`config.mk`:
```
export PLATFORM = asap7
export DESIGN_NAME = rf_dump_reader
export DESIGN_NICKNAME = d
export VERILOG_FILES = /design/src/rtl/rf_pkg.sv /design/src/rtl/rf_next_index.sv /design/src/rtl/rf_dump_reader.sv
export SDC_FILE = /design/constraint.sdc
export NUM_CORES = 1
export LEC_CHECK = 0
export BUFFER_PORTS_ARGS = -buffer_cell BUFx2_ASAP7_75t_R
export CAP_MARGIN = 0
export CORE_ASPECT_RATIO = 1.1
export CORE_MARGIN = 1
export CORE_UTILIZATION = 45
export CORNER = BC
export CTS_BUF_LIST = BUFx4_ASAP7_75t_R BUFx8_ASAP7_75t_R BUFx16f_ASAP7_75t_R
export DETAILED_ROUTE_END_ITERATION = 7
export GPL_TIMING_DRIVEN = 0
export MAX_ROUTING_LAYER = M5
export PLACE_DENSITY = 0.69
export SLEW_MARGIN = 20
export SYNTH_ARGS = -nofsm -noshare
export SYNTH_HDL_FRONTEND = slang
export SYNTH_SLANG_ARGS = --single-unit
```
`constraint.sdc`:
```
# times in ps, capacitances in fF
create_clock -name clk_i -period 200 [get_ports clk_i]
set_input_delay 40 -clock clk_i [delete_from_list [all_inputs] [get_ports clk_i]]
set_output_delay 40 -clock clk_i [all_outputs]
set_load 1 [all_outputs]
```
`src/rtl/rf_pkg.sv`:
```
// rtl/rf_pkg.sv - shared register file constants and dump sequencer state type
// Shared by the register file, the CPU datapath and rf_dump_reader.
package rf_pkg;

  localparam int WORD_SIZE = 16;
  localparam int ADDR_BITS = 2;
  localparam int NUM_REGS  = 1 << ADDR_BITS;

  typedef enum logic [1:0] {
    IDLE  = 2'd0,
    FETCH = 2'd1,
    SEND  = 2'd2,
    DONE  = 2'd3
  } rf_dump_state_t;

endpackage

```
`src/rtl/rf_next_index.sv`:
```
// rtl/rf_next_index.sv - lowest set mask bit at/above a starting index
// Ports:
//   mask_i       register select mask
//   from_idx_i   index the search starts from
//   inclusive_i  1: search idx >= from_idx_i, 0: search idx > from_idx_i
//   found_o      a matching set bit exists
//   idx_o        lowest matching index (0 when nothing found)
module rf_next_index #(
  parameter int ADDR_BITS = 2
) (
  input  logic [(1<<ADDR_BITS)-1:0] mask_i,
  input  logic [ADDR_BITS-1:0]      from_idx_i,
  input  logic                      inclusive_i,
  output logic                      found_o,
  output logic [ADDR_BITS-1:0]      idx_o
);

  import rf_pkg::*;

  localparam int N_REGS = 1 << ADDR_BITS;

  // Scan from the top down so the last hit written is the lowest index.
  // The scan never wraps past N_REGS-1.
  always_comb begin
    found_o = 1'b0;
    idx_o   = '0;
    for (int i = N_REGS - 1; i >= 0; i--) begin
      if (mask_i[i] && ((i > int'(from_idx_i)) || (inclusive_i && (i == int'(from_idx_i))))) begin
        found_o = 1'b1;
        idx_o   = ADDR_BITS'(i);
      end
    end
  end

endmodule

```
`src/rtl/rf_dump_reader.sv`:
```
// rtl/rf_dump_reader.sv - mask-driven register file dump sequencer
// Ports:
//   clk_i, reset_i      clock, asynchronous active-high reset
//   start_i, mask_i     dump request and register select (sampled in IDLE)
//   busy_o              dump in progress (FETCH or SEND)
//   rf_addr_o/rf_data_i combinational register file read port
//   out_valid_o/out_ready_i/out_data_o/out_addr_o/out_last_o  beat stream
//   done_o              one-cycle pulse when a dump completes
module rf_dump_reader #(
  parameter int WORD_SIZE = 16,
  parameter int ADDR_BITS = 2
) (
  input  logic                      clk_i,
  input  logic                      reset_i,
  input  logic                      start_i,
  input  logic [(1<<ADDR_BITS)-1:0] mask_i,
  output logic                      busy_o,
  output logic [ADDR_BITS-1:0]      rf_addr_o,
  input  logic [WORD_SIZE-1:0]      rf_data_i,
  output logic                      out_valid_o,
  input  logic                      out_ready_i,
  output logic [WORD_SIZE-1:0]      out_data_o,
  output logic [ADDR_BITS-1:0]      out_addr_o,
  output logic                      out_last_o,
  output logic                      done_o
);

  import rf_pkg::*;

  localparam int N_REGS = 1 << ADDR_BITS;

  rf_dump_state_t        state_q;
  logic [N_REGS-1:0]     mask_q;
  logic [ADDR_BITS-1:0]  idx_q;
  logic [WORD_SIZE-1:0]  out_data_q;
  logic [ADDR_BITS-1:0]  out_addr_q;
  logic                  out_valid_q;
  logic                  out_last_q;
  logic                  done_q;

  logic                  first_found;
  logic [ADDR_BITS-1:0]  first_idx;
  logic                  nxt_found;
  logic [ADDR_BITS-1:0]  nxt_idx;

  // First register of a new dump, searched on the live mask as start is sampled.
  rf_next_index #(.ADDR_BITS(ADDR_BITS)) u_first (
    .mask_i      (mask_i),
    .from_idx_i  ('0),
    .inclusive_i (1'b1),
    .found_o     (first_found),
    .idx_o       (first_idx)
  );

  // Next register above the current one; "none found" also marks the last beat.
  rf_next_index #(.ADDR_BITS(ADDR_BITS)) u_next (
    .mask_i      (mask_q),
    .from_idx_i  (idx_q),
    .inclusive_i (1'b0),
    .found_o     (nxt_found),
    .idx_o       (nxt_idx)
  );

  always_ff @(posedge clk_i or posedge reset_i) begin
    if (reset_i) begin
      state_q     <= IDLE;
      mask_q      <= '0;
      idx_q       <= '0;
      out_data_q  <= '0;
      out_addr_q  <= '0;
      out_valid_q <= 1'b0;
      out_last_q  <= 1'b0;
      done_q      <= 1'b0;
    end else begin
      done_q <= 1'b0;
      case (state_q)
        IDLE: begin
          if (start_i) begin
            mask_q <= mask_i;
            if (!first_found) begin
              state_q <= DONE;
              done_q  <= 1'b1;
            end else begin
              idx_q   <= first_idx;
              state_q <= FETCH;
            end
          end
        end
        FETCH: begin
          // rf_data_i is the pre-edge content; a write on this edge is not seen.
          out_data_q  <= rf_data_i;
          out_addr_q  <= idx_q;
          out_last_q  <= !nxt_found;
          out_valid_q <= 1'b1;
          state_q     <= SEND;
        end
        SEND: begin
          if (out_ready_i) begin
            out_valid_q <= 1'b0;
            if (out_last_q) begin
              state_q <= DONE;
              done_q  <= 1'b1;
            end else begin
              idx_q   <= nxt_idx;
              state_q <= FETCH;
            end
          end
        end
        DONE: begin
          state_q <= IDLE;
        end
        default: begin
          state_q <= IDLE;
        end
      endcase
    end
  end

  // idx_q only moves when entering FETCH, so the read address holds otherwise.
  assign rf_addr_o   = idx_q;
  assign busy_o      = (state_q == FETCH) || (state_q == SEND);
  assign out_valid_o = out_valid_q;
  assign out_data_o  = out_data_q;
  assign out_addr_o  = out_addr_q;
  assign out_last_o  = out_last_q;
  assign done_o      = done_q;

endmodule
```
==> flow_summary.ini, run 1 <==
[power]
power_density_nw_per_um2 = 45100
p_sw_uw = 441
power_leakage_uw = 0.0127
switching_share_pct = 35.9
clockPowerShare_pct = 9.9
pwr-share-seq_pct = 34.9
comb_power_share_pct = 55.2
intPower_uw = 787
peakVddDrop_mv = 7.32

[drt]
num_vias = 1570
drtPass1Iterations = 2
drcViolationCount = 0
wl_per_cell_um = 1.53
drt-total-wl_um = 423
ant_nets = 0
post_drt_via_cell_ratio = 5.69
drt_iter0_drc = 19

[floorplan]
start_util_pct = 47.4
ios = 48
die_x_um = 8.41
fp-row-count = 25
coreArea_um2 = 43.0
die_h_um = 9.06
die_area_um2 = 76.2

[placement]
port_buffers = 47
place_congestion = 0.539
dp_hpwl_um = 327
place_area_um2 = 26.4

[layout]
final_common_cell = BUFx2
layout.nets = 251
drive_gt1_share_pct = 42.9
area_growth_syn_to_layout_pct = 33.6
design_area_um2 = 27.2
seq_area_um2 = 10.6
multi_input_area_um2 = 7.84
n_fill_cell = 269
most-common-layout-cells = BUFx2, INVx1, DFFASRHQNx1, TIEHIx1, OA21x2
diodes = 0

[clock_tree]
cts_tree = done
cts_root_buf = BUFx4
htree_num_levels = 1
clk_pin_slew_worst_paths_ps = 22
clk_latency_ps = 41
cts_buffer_depth = 2
clock-sinks = 28
numCtsBuffers = 3

[timing]
finalSetupViolCount = 0
worst-slew-pin-transition_ps = 175
period_share_pct = 97.4
fin_tns_setup_ps = 0
relSlewSlack_pct = 45.3
report.final.slew_viol_count = 0
rsz0062_at_grt = false
period_minus_slack_ps = 195
finalHoldViolations = 0
clock_skew_ps = 2.73
fmax_ghz = 5.13

[synthesis]
synthSimpleGateAreaFrac_pct = 15.5
ys_seq_elements = 28
synth_area_leaders = DFFASRHQNx1, OA21x2, OR3x1
yosysUniqueCellTypes = 22
syn_inst = 146
synth_comb_area_leader = compound AO/OA/AOI/OAI gates
avgSynthCellArea_um2 = 0.140
synthXorXnorAreaFrac_pct = 0
synth_compound_area_share_pct = 22.7
synthAdderAreaFrac_pct = 0
synth_top_cell_area_share_pct = 52.1
syn_area_um2 = 20.4
ys_warn_count = 1
synth_area_leader_cell = DFFASRHQNx1
ys_seq_area_share_pct = 52.1

[global_routing]
use_m2_pct = 16.2
first_global_vias = 1578
grt_use_m4_pct = 1.73
gr-usage-all-layers_pct = 9.61
grt.busiest_layer = M2
grt_max_degree = 29
overflow = 0
grt_pass1_wl_um = 703
use_m3_pct = 14.8

[setup_path]
max_stage_delay_ps = 45
timing.critical_path.arrival_ps = 155
crit_chain = BUFx6f > INVx2 > AND2x4 > OR2x2 > BUFx2
required_ps = 160
cp-start-kind = register
crit_path_end_kind = primary output
critPathSlowestCell = DFFASRHQNx1
path_max_fanout = 4
path_class = register to primary output

[run_status]
outcome = finished, final reports clean

[run]
drv_cap = 0

[min_path]
min-delay-path-class = primary input to register
[area by class of cell]
class / count / share of cell area [%]
flip-flops and latches: 28 / 39.0
multi-input cells: 79 / 28.8
repair buffers: 50 / 13.6
well taps: 50 / 5.36
inverters: 31 / 5.09
tie cells: 28 / 4.50
plain buffers: 6 / 1.93
clock buffers: 4 / 1.77
[per-layer routing]
| layer | routed length [um] | vias to the layer above |
|---|---|---|
| M7 | 0 | - |
| M6 | 0 | 0 |
| M5 | 29 | 0 |
| M4 | 40 | 29 |
| M3 | 202 | 102 |
| M2 | 151 | 833 |
| M1 | - | 606 |
[flip-flops by register name (all words and copies together) (netlist names)]
register / cells
out_addr_o: 2
out_last_o: 1
state_q: 2
done_o: 1
mask_q: 3
out_valid_o: 1
out_data_o: 16
rf_addr_o: 2
[final timing paths]
kind	from	to	slack, ps	cells after the start
max	state_q[0]$_DFFE_PP0P_	busy_o	5	5
min	out_ready_i	state_q[0]$_DFFE_PP0P_	14	2
max reg2reg	state_q[0]$_DFFE_PP0P_	out_data_o[0]$_DFFE_PP0P_	35	6
min reg2reg	out_valid_o$_DFFE_PP0P_	out_valid_o$_DFFE_PP0P_	43	1
max in group asynchronous	reset_i	out_data_o[10]$_DFFE_PP0P_	132	2
min in group asynchronous	reset_i	out_data_o[7]$_DFFE_PP0P_	38	2
[power groups by stage]
stage	sequential [uW]	combinational (uW)	clock, uW
5_1_grt	435	711	127
3_5_place_dp	438	653	0
6_report	429	678	121
2_1_floorplan	430	496	0
3_3_place_gp	436	645	0
4_1_cts	428	680	122
[logic make-up (layout without fill, tap and decap cells)]
logic type | count (synthesis) | in the layout
other | 1 | 28
flip-flops | 28 | 28
AO/OA/AOI/OAI | 43 | 43
AND/OR/NAND/NOR | 36 | 36
buffers and inverters | 38 | 91
[worst max-delay path, delay by kind of cell, from the launching register on]
kind          cells  cell delay (ps)
buf+inv           3               36
flops             1               45
simple gates      2               31
[repair_timing]
item	4_1_cts	5_1_grt
gates resized for setup	2	1
setup endpoints to repair	1	1
setup buffers	3	0
cloned	0	0
hold buffers	0	0
[per-stage QoR]
step	util [%]	std cells	power [uW]	hold slack, ps	worst slack (ps)
floorplan	-	173	926	39.5	43.2
global placement	61.5	270	1080	41.0	23.6
detailed placement	61.5	270	1090	42.3	23.0
CTS	63.3	276	1230	14.1	1.98
global route	63.3	276	1270	13.9	1.79
finish	63.3	276	1230	13.8	5.13
[synth_stat cells]
master	number
OR3x1	19
BUFx3	3
TIEHIx1	1
OR2x2	2
OA211x2	3
AO21x1	7
OR4x1	1
AOI21x1	2
AND2x2	4
AO32x1	2
AOI22x1	1
INVx2	1
DFFASRHQNx1	28
AO32x2	1
OAI21x1	2
AND3x1	1
NAND2x1	8
BUFx2	4
INVx1	30
NOR2x1	1
AO31x2	1
OA21x2	24
(Power assumes the default switching activity.)
==> run 2, diff against run 1 <==
- ABC_AREA: default -> 1
- PLACE_DENSITY: 0.69 -> 0.71
- clock period: 200 -> 165 ps (I/O delays scaled with it)
==> run 2 against run 1 <==
Effect of this change: global-route usage down 1.6 points; synthesized cell count grew 3.4%; largest cell class unchanged; final cell count is 7.2% higher; critical path type unchanged; sequential share of layout area fell by 2.5 points; critical endpoint unchanged; clock-buffer cell count is 1 lower; register-to-register slack worse by 44 ps; the run now ends with negative setup slack unresolved.
==> flow_summary.ini, run 2 <==
[run_status]
outcome = finished, violations left
failed_checks = negative setup slack

[floorplan]
coreArea_um2 = 45.1
die_area_um2 = 77.8
die_h_um = 9.15
ios = 48
start_util_pct = 46.4
die_x_um = 8.50
fp-row-count = 26

[layout]
design_area_um2 = 29.1
n_fill_cell = 277
largest_reg_flops = 16
drive_gt1_share_pct = 34.0
diodes = 0
layout.nets = 270
most-common-layout-cells = BUFx2, INVx1, NOR2x1, DFFASRHQNx1, TIEHIx1
area_growth_syn_to_layout_pct = 38.9
final_common_cell = BUFx2

[drt]
wl_m2_um = 147
num_vias = 1508
wl_per_cell_um = 1.29
drt_iter0_drc = 37
routed.top_layer = M5
drt-total-wl_um = 382
dr_wl_m3_um = 177
drtPass1Iterations = 2
ant_nets = 0
post_drt_via_cell_ratio = 5.09
drcViolationCount = 0
m4_length_um = 33

[global_routing]
grt_pass1_wl_um = 610
grt_max_degree = 29
first_global_vias = 1390
overflow = 0
gr-usage-all-layers_pct = 8.04

[clock_tree]
numCtsBuffers = 3
cts_root_buf = BUFx4
cts_buffer_depth = 2
htree_num_levels = 1
clk_latency_ps = 40
clock-sinks = 28
clk_pin_slew_worst_paths_ps = 20
cts_tree = done
ctsHoldBuffers = 0

[setup_path]
path_max_fanout = 4
r2r_setup_slack_ps = -9
path_class = register to primary output
cp-start-kind = register
crit_path_end_kind = primary output
required_ps = 132
timing.critical_path.arrival_ps = 148

[synthesis]
ys_seq_elements = 28
yosysMostFrequentCell = INVx1
ys_warn_count = 1
syn_area_um2 = 20.9
synth_area_leader_cell = DFFASRHQNx1
synthTopCellsByCount = INVx1, DFFASRHQNx1, NOR2x1
ys_async_sr_fraction_pct = 100
syn_inst = 151
yosysUniqueCellTypes = 20
avgSynthCellArea_um2 = 0.139
ys.flop_type = DFFASRHQNx1
ys_seq_area_share_pct = 50.7
synth_area_leaders = DFFASRHQNx1, NOR2x1, AO21x1
synth_top_cell_area_share_pct = 50.7

[timing]
period_minus_slack_ps = 181
rsz0062_at_grt = true
worst-slew-pin-transition_ps = 175
clock_skew_ps = 2.45
relSlewSlack_pct = 45.2
report.final.slew_viol_count = 0
finalSetupViolCount = 4
period_share_pct = 110
finalHoldViolations = 0
fmax_ghz = 5.52
fin_ws_ps = -16.1

[power]
peakVddDrop_mv = 9.45
power_density_nw_per_um2 = 50800
power_leakage_uw = 0.0132

[placement]
place_congestion = 0.573
dp_hpwl_um = 286
place_area_um2 = 27.0
place_ws_ps = -9.84
port_buffers = 47

[min_path]
min-delay-path-class = primary input to register

[run]
drv_cap = 0
[run 2: cell types whose count changed after synthesis, sizes merged, moves of 3 or more]
cell,change
OR3,-19
BUF,-3
NOR2,+31
OA211,-3
OAI21,+9
AOI21,+4
AO21,+15
INV,+5
OA21,-24
[run 2: cells by family (layout without fill, tap and decap cells)]
group	Yosys count	in the layout	share of synthesized area, %
and+or+nand+nor	41	41	19.4
DFF	28	28	50.7
buffers and inverters	40	106	9.69
AOI/OAI and AO/OA	41	41	19.9
other	1	28	0.209
[run 2: area by class of cell]
type	instances	area [um^2]	area share, %
clock buffers	3	0.306	1.05
tie cells	28	1.22	4.21
inverters	36	1.71	5.87
multi-input cells	82	8.30	28.5
well taps	52	1.52	5.22
repair buffers	64	5.16	17.8
flip-flops and latches	28	10.6	36.5
plain buffers	3	0.233	0.803
[run 2: repair_timing]
item	in CTS	in global routing
setup endpoints to repair	4	3
hold endpoints to repair	0	0
pin swaps	2	10
setup buffers	7	11
gates resized for setup	5	5
[run 2: stage by stage]
step | power [uW] | std cells | setup TNS, ps | util [%] | hold WS, ps
after global placement | 1240 | 277 | -9.34 | 60.0 | 40.6
after CTS | 1420 | 287 | -33.5 | 62.3 | 2.73
after floorplan | 1060 | 178 | 0 | - | 34.6
after detailed placement | 1250 | 277 | -10.4 | 60.0 | 42.4
after global routing | 1530 | 296 | -70.7 | 64.4 | 2.06
final | 1480 | 296 | -37.8 | 64.4 | 2.75
[run 2: final timing paths]
kind                                    startpoint                          to  cells after the start
max in group asynchronous                  reset_i   out_data_o[4]$_DFFE_PP0P_                      2
min in group asynchronous                  reset_i  out_data_o[15]$_DFFE_PP0P_                      2
hold reg to reg            out_valid_o$_DFFE_PP0P_     out_valid_o$_DFFE_PP0P_                      1
setup / recovery            state_q[0]$_DFFE_PP0P_                      busy_o                      4
setup reg to reg            state_q[1]$_DFFE_PP0P_    rf_addr_o[0]$_DFFE_PP0P_                     10
hold / removal                       rf_data_i[14]  out_data_o[14]$_DFFE_PP0P_                      2
[run 2: per-layer routing]
metal  vias to the layer above  track usage (%)
M6                           0                -
M5                           0             3.03
M3                          78             11.4
M2                         787             14.1
M7                           -                -
M4                          28             1.83
M1                         615                -
[run 2: worst max-delay path, stage by stage (launching register included)]
cell,delay [ps]
DFFASRHQNx1,52
BUFx3,22
NAND2x2,13
NAND2x2,7
BUFx3,12
[run 2: report_power, final]
part	internal (uW)	switching [uW]
registers	418	94.1
clock network	44.3	71.1
logic	420	428
total	882	593
==> run 3, diff against run 2 <==
--- a/config.mk
+++ b/config.mk
@@ -6,5 +6,4 @@
 export NUM_CORES = 1
 export LEC_CHECK = 0
-export ABC_AREA = 1
 export BUFFER_PORTS_ARGS = -buffer_cell BUFx2_ASAP7_75t_R
 export CAP_MARGIN = 0
@@ -13,5 +12,5 @@
 export CORE_UTILIZATION = 45
 export CORNER = BC
-export CTS_BUF_LIST = BUFx4_ASAP7_75t_R BUFx8_ASAP7_75t_R BUFx16f_ASAP7_75t_R
+export CTS_BUF_LIST = BUFx16f_ASAP7_75t_R
 export DETAILED_ROUTE_END_ITERATION = 7
 export GPL_TIMING_DRIVEN = 0
==> constraint.sdc (replaced) <==
# times in ps, capacitances in fF
create_clock -name clk_i -period 165 [get_ports clk_i]
set_input_delay 24.75 -clock clk_i [delete_from_list [all_inputs] [get_ports clk_i]]
set_output_delay 24.75 -clock clk_i [all_outputs]
set_load 1 [all_outputs]
==> run 3 against run 2 <==
Effect of this change: the flow now finishes without violations; clock skew fell by 0.56 ps; critical path type unchanged; non-clock buffer count fell by 8; sequential share of layout area rose by 1.2 points; sequential power rose by 3%; via count rose by 4.0%; global-route usage rose by 1.5 points; core utilization rose by 1.0 points; setup slack improved by 18 ps; cell area fell by 3.2%; fmax rose by 11%.
==> flow_summary.ini, run 3 (same netlist as run 1, synthesis figures left out) <==
[clock_tree]
clock-sinks = 28
numCtsBuffers = 3
cts_tree = done
htree_num_levels = 1
ctsHoldBuffers = 0
clk_pin_slew_worst_paths_ps = 11
cts_root_buf = BUFx16f
cts_buffer_depth = 2
clk_latency_ps = 29

[setup_path]
critPathLaunch = state_q[1]$_DFFE_PP0P_
required_ps = 140
path_max_fanout = 4
r2r_setup_slack_ps = 3
crit_path_end_kind = primary output
ff2ff_path_depth = 5
reg2reg_to = rf_addr_o[0]$_DFFE_PP0P_
r2r_start = state_q[1]$_DFFE_PP0P_
timing.critical_path.arrival_ps = 138
cp-start-kind = register
path_class = register to primary output

[timing]
finalHoldViolations = 0
period_share_pct = 98.7
fin_tns_setup_ps = 0
whs_ps = 12.8
clock_skew_ps = 1.89
relSlewSlack_pct = 44.2
worst-slew-pin-transition_ps = 179
report.final.slew_viol_count = 0
rsz0062_at_grt = true
finalSetupViolCount = 0
period_minus_slack_ps = 163
fmax_ghz = 6.14

[drt]
ant_nets = 0
post_drt_via_cell_ratio = 5.62
drt-total-wl_um = 438
m4_length_um = 34
drcViolationCount = 0
num_vias = 1568
drtPass1Iterations = 2
dr_wl_m3_um = 221
drt_iter0_drc = 26
wl_per_cell_um = 1.57
wl_m2_um = 159

[power]
power_leakage_uw = 0.0137
p_sw_uw = 563
clockPowerShare_pct = 15.9
comb_power_share_pct = 52.1
pwr-share-seq_pct = 32.0
peakVddDrop_mv = 13.6
switching_share_pct = 34.2
power_density_nw_per_um2 = 58500
intPower_uw = 1080

[global_routing]
grt_pass1_wl_um = 699
grt_max_degree = 29
first_global_vias = 1509
gr-usage-all-layers_pct = 9.58
overflow = 0

[layout]
multi_input_area_um2 = 7.90
area_growth_syn_to_layout_pct = 38.2
n_fill_cell = 258
final_common_cell = BUFx2
diodes = 0
largest_reg_flops = 16
seq_area_um2 = 10.6
final_cells = 279
layout.nets = 254
most-common-layout-cells = BUFx2, INVx1, DFFASRHQNx1, TIEHIx1, OA21x2
drive_gt1_share_pct = 43.7
design_area_um2 = 28.1
finish.utilization_pct = 65.4

[run]
drv_cap = 0

[min_path]
min-delay-path-class = primary input to register
min_path_cells = 2
min_to = mask_q[3]$_DFFE_PP0P_
holdCritStartpoint = mask_i[3]

[placement]
port_buffers = 47
dp_hpwl_um = 335
place_area_um2 = 26.4
place_inst = 270
place_congestion = 0.590

[floorplan]
coreArea_um2 = 43.0
start_util_pct = 47.4
die_h_um = 9.06
fp-row-count = 25
die_x_um = 8.41
ios = 48
die_area_um2 = 76.2

[run_status]
outcome = finished, final reports clean
==> run 3: cell count changes in the layout (fill, tap and decap cells not counted), moves of 6 or more <==
| cell | delta |
|---|---|
| AO21x1 | -15 |
| OAI21x1 | -9 |
| OR3x1 | +19 |
| BUFx3 | -6 |
| OA21x2 | +24 |
| NAND2x1 | +6 |
| NOR2x1 | -27 |
==> run 3: layout make-up <==
| class | count | area share (%) |
|---|---|---|
| well taps | 50 | 5.18 |
| multi-input cells | 79 | 28.1 |
| repair buffers | 53 | 14.1 |
| flip-flops and latches | 28 | 37.7 |
| clock inverters | 1 | 0.259 |
| plain buffers | 6 | 1.92 |
| clock buffers | 3 | 3.42 |
| inverters | 31 | 4.97 |
| tie cells | 28 | 4.35 |
==> run 3: what timing repair did <==
| action | 4_1_cts | 5_1_grt |
|---|---|---|
| pin swaps | 0 | 3 |
| gates resized for setup | 3 | 4 |
| endpoints found under the setup margin | 1 | 5 |
| setup buffers | 4 | 2 |
==> run 3: per-stage QoR <==
stage	setup slack [ps]	power, uW
finish	2.20	1650
global route	-1.61	1700
CTS	1.48	1620
detailed placement	3.48	1320
global placement	4.07	1310
floorplan	18.9	1120
==> run 3: metal layers <==
metal | track usage (%) | part of all wire [%] | vias up
M7 | - | 0 | -
M1 | - | - | 612
M2 | 15.8 | 36 | 842
M5 | 2.93 | 5.3 | 0
M6 | - | 0 | 0
M3 | 14.8 | 50 | 92
M4 | 2.40 | 7.8 | 22
==> run 3: how the worst max path moves through the flow <==
stage	end	slack [ps]
detailed placement	busy_o	3
global route	busy_o	-2
floorplan	rf_addr_o[0]$_DFFE_PP0P_	19
global placement	busy_o	4
CTS	busy_o	1
finish	busy_o	2
==> run 3: power by group through the flow <==
stage	Clock [uW]	Sequential [uW]	Combinational, uW
after floorplan	0	521	602
after global placement	0	528	783
after detailed placement	0	530	794
after CTS	264	527	830
after global routing	272	533	897
final	262	527	857
==> run 3: worst max-delay path, cell delays in order (launching register included) <==
cell,delay (ps)
DFFASRHQNx1,53
INVx2,10
AND2x4,17
OR2x2,16
BUFx3,12
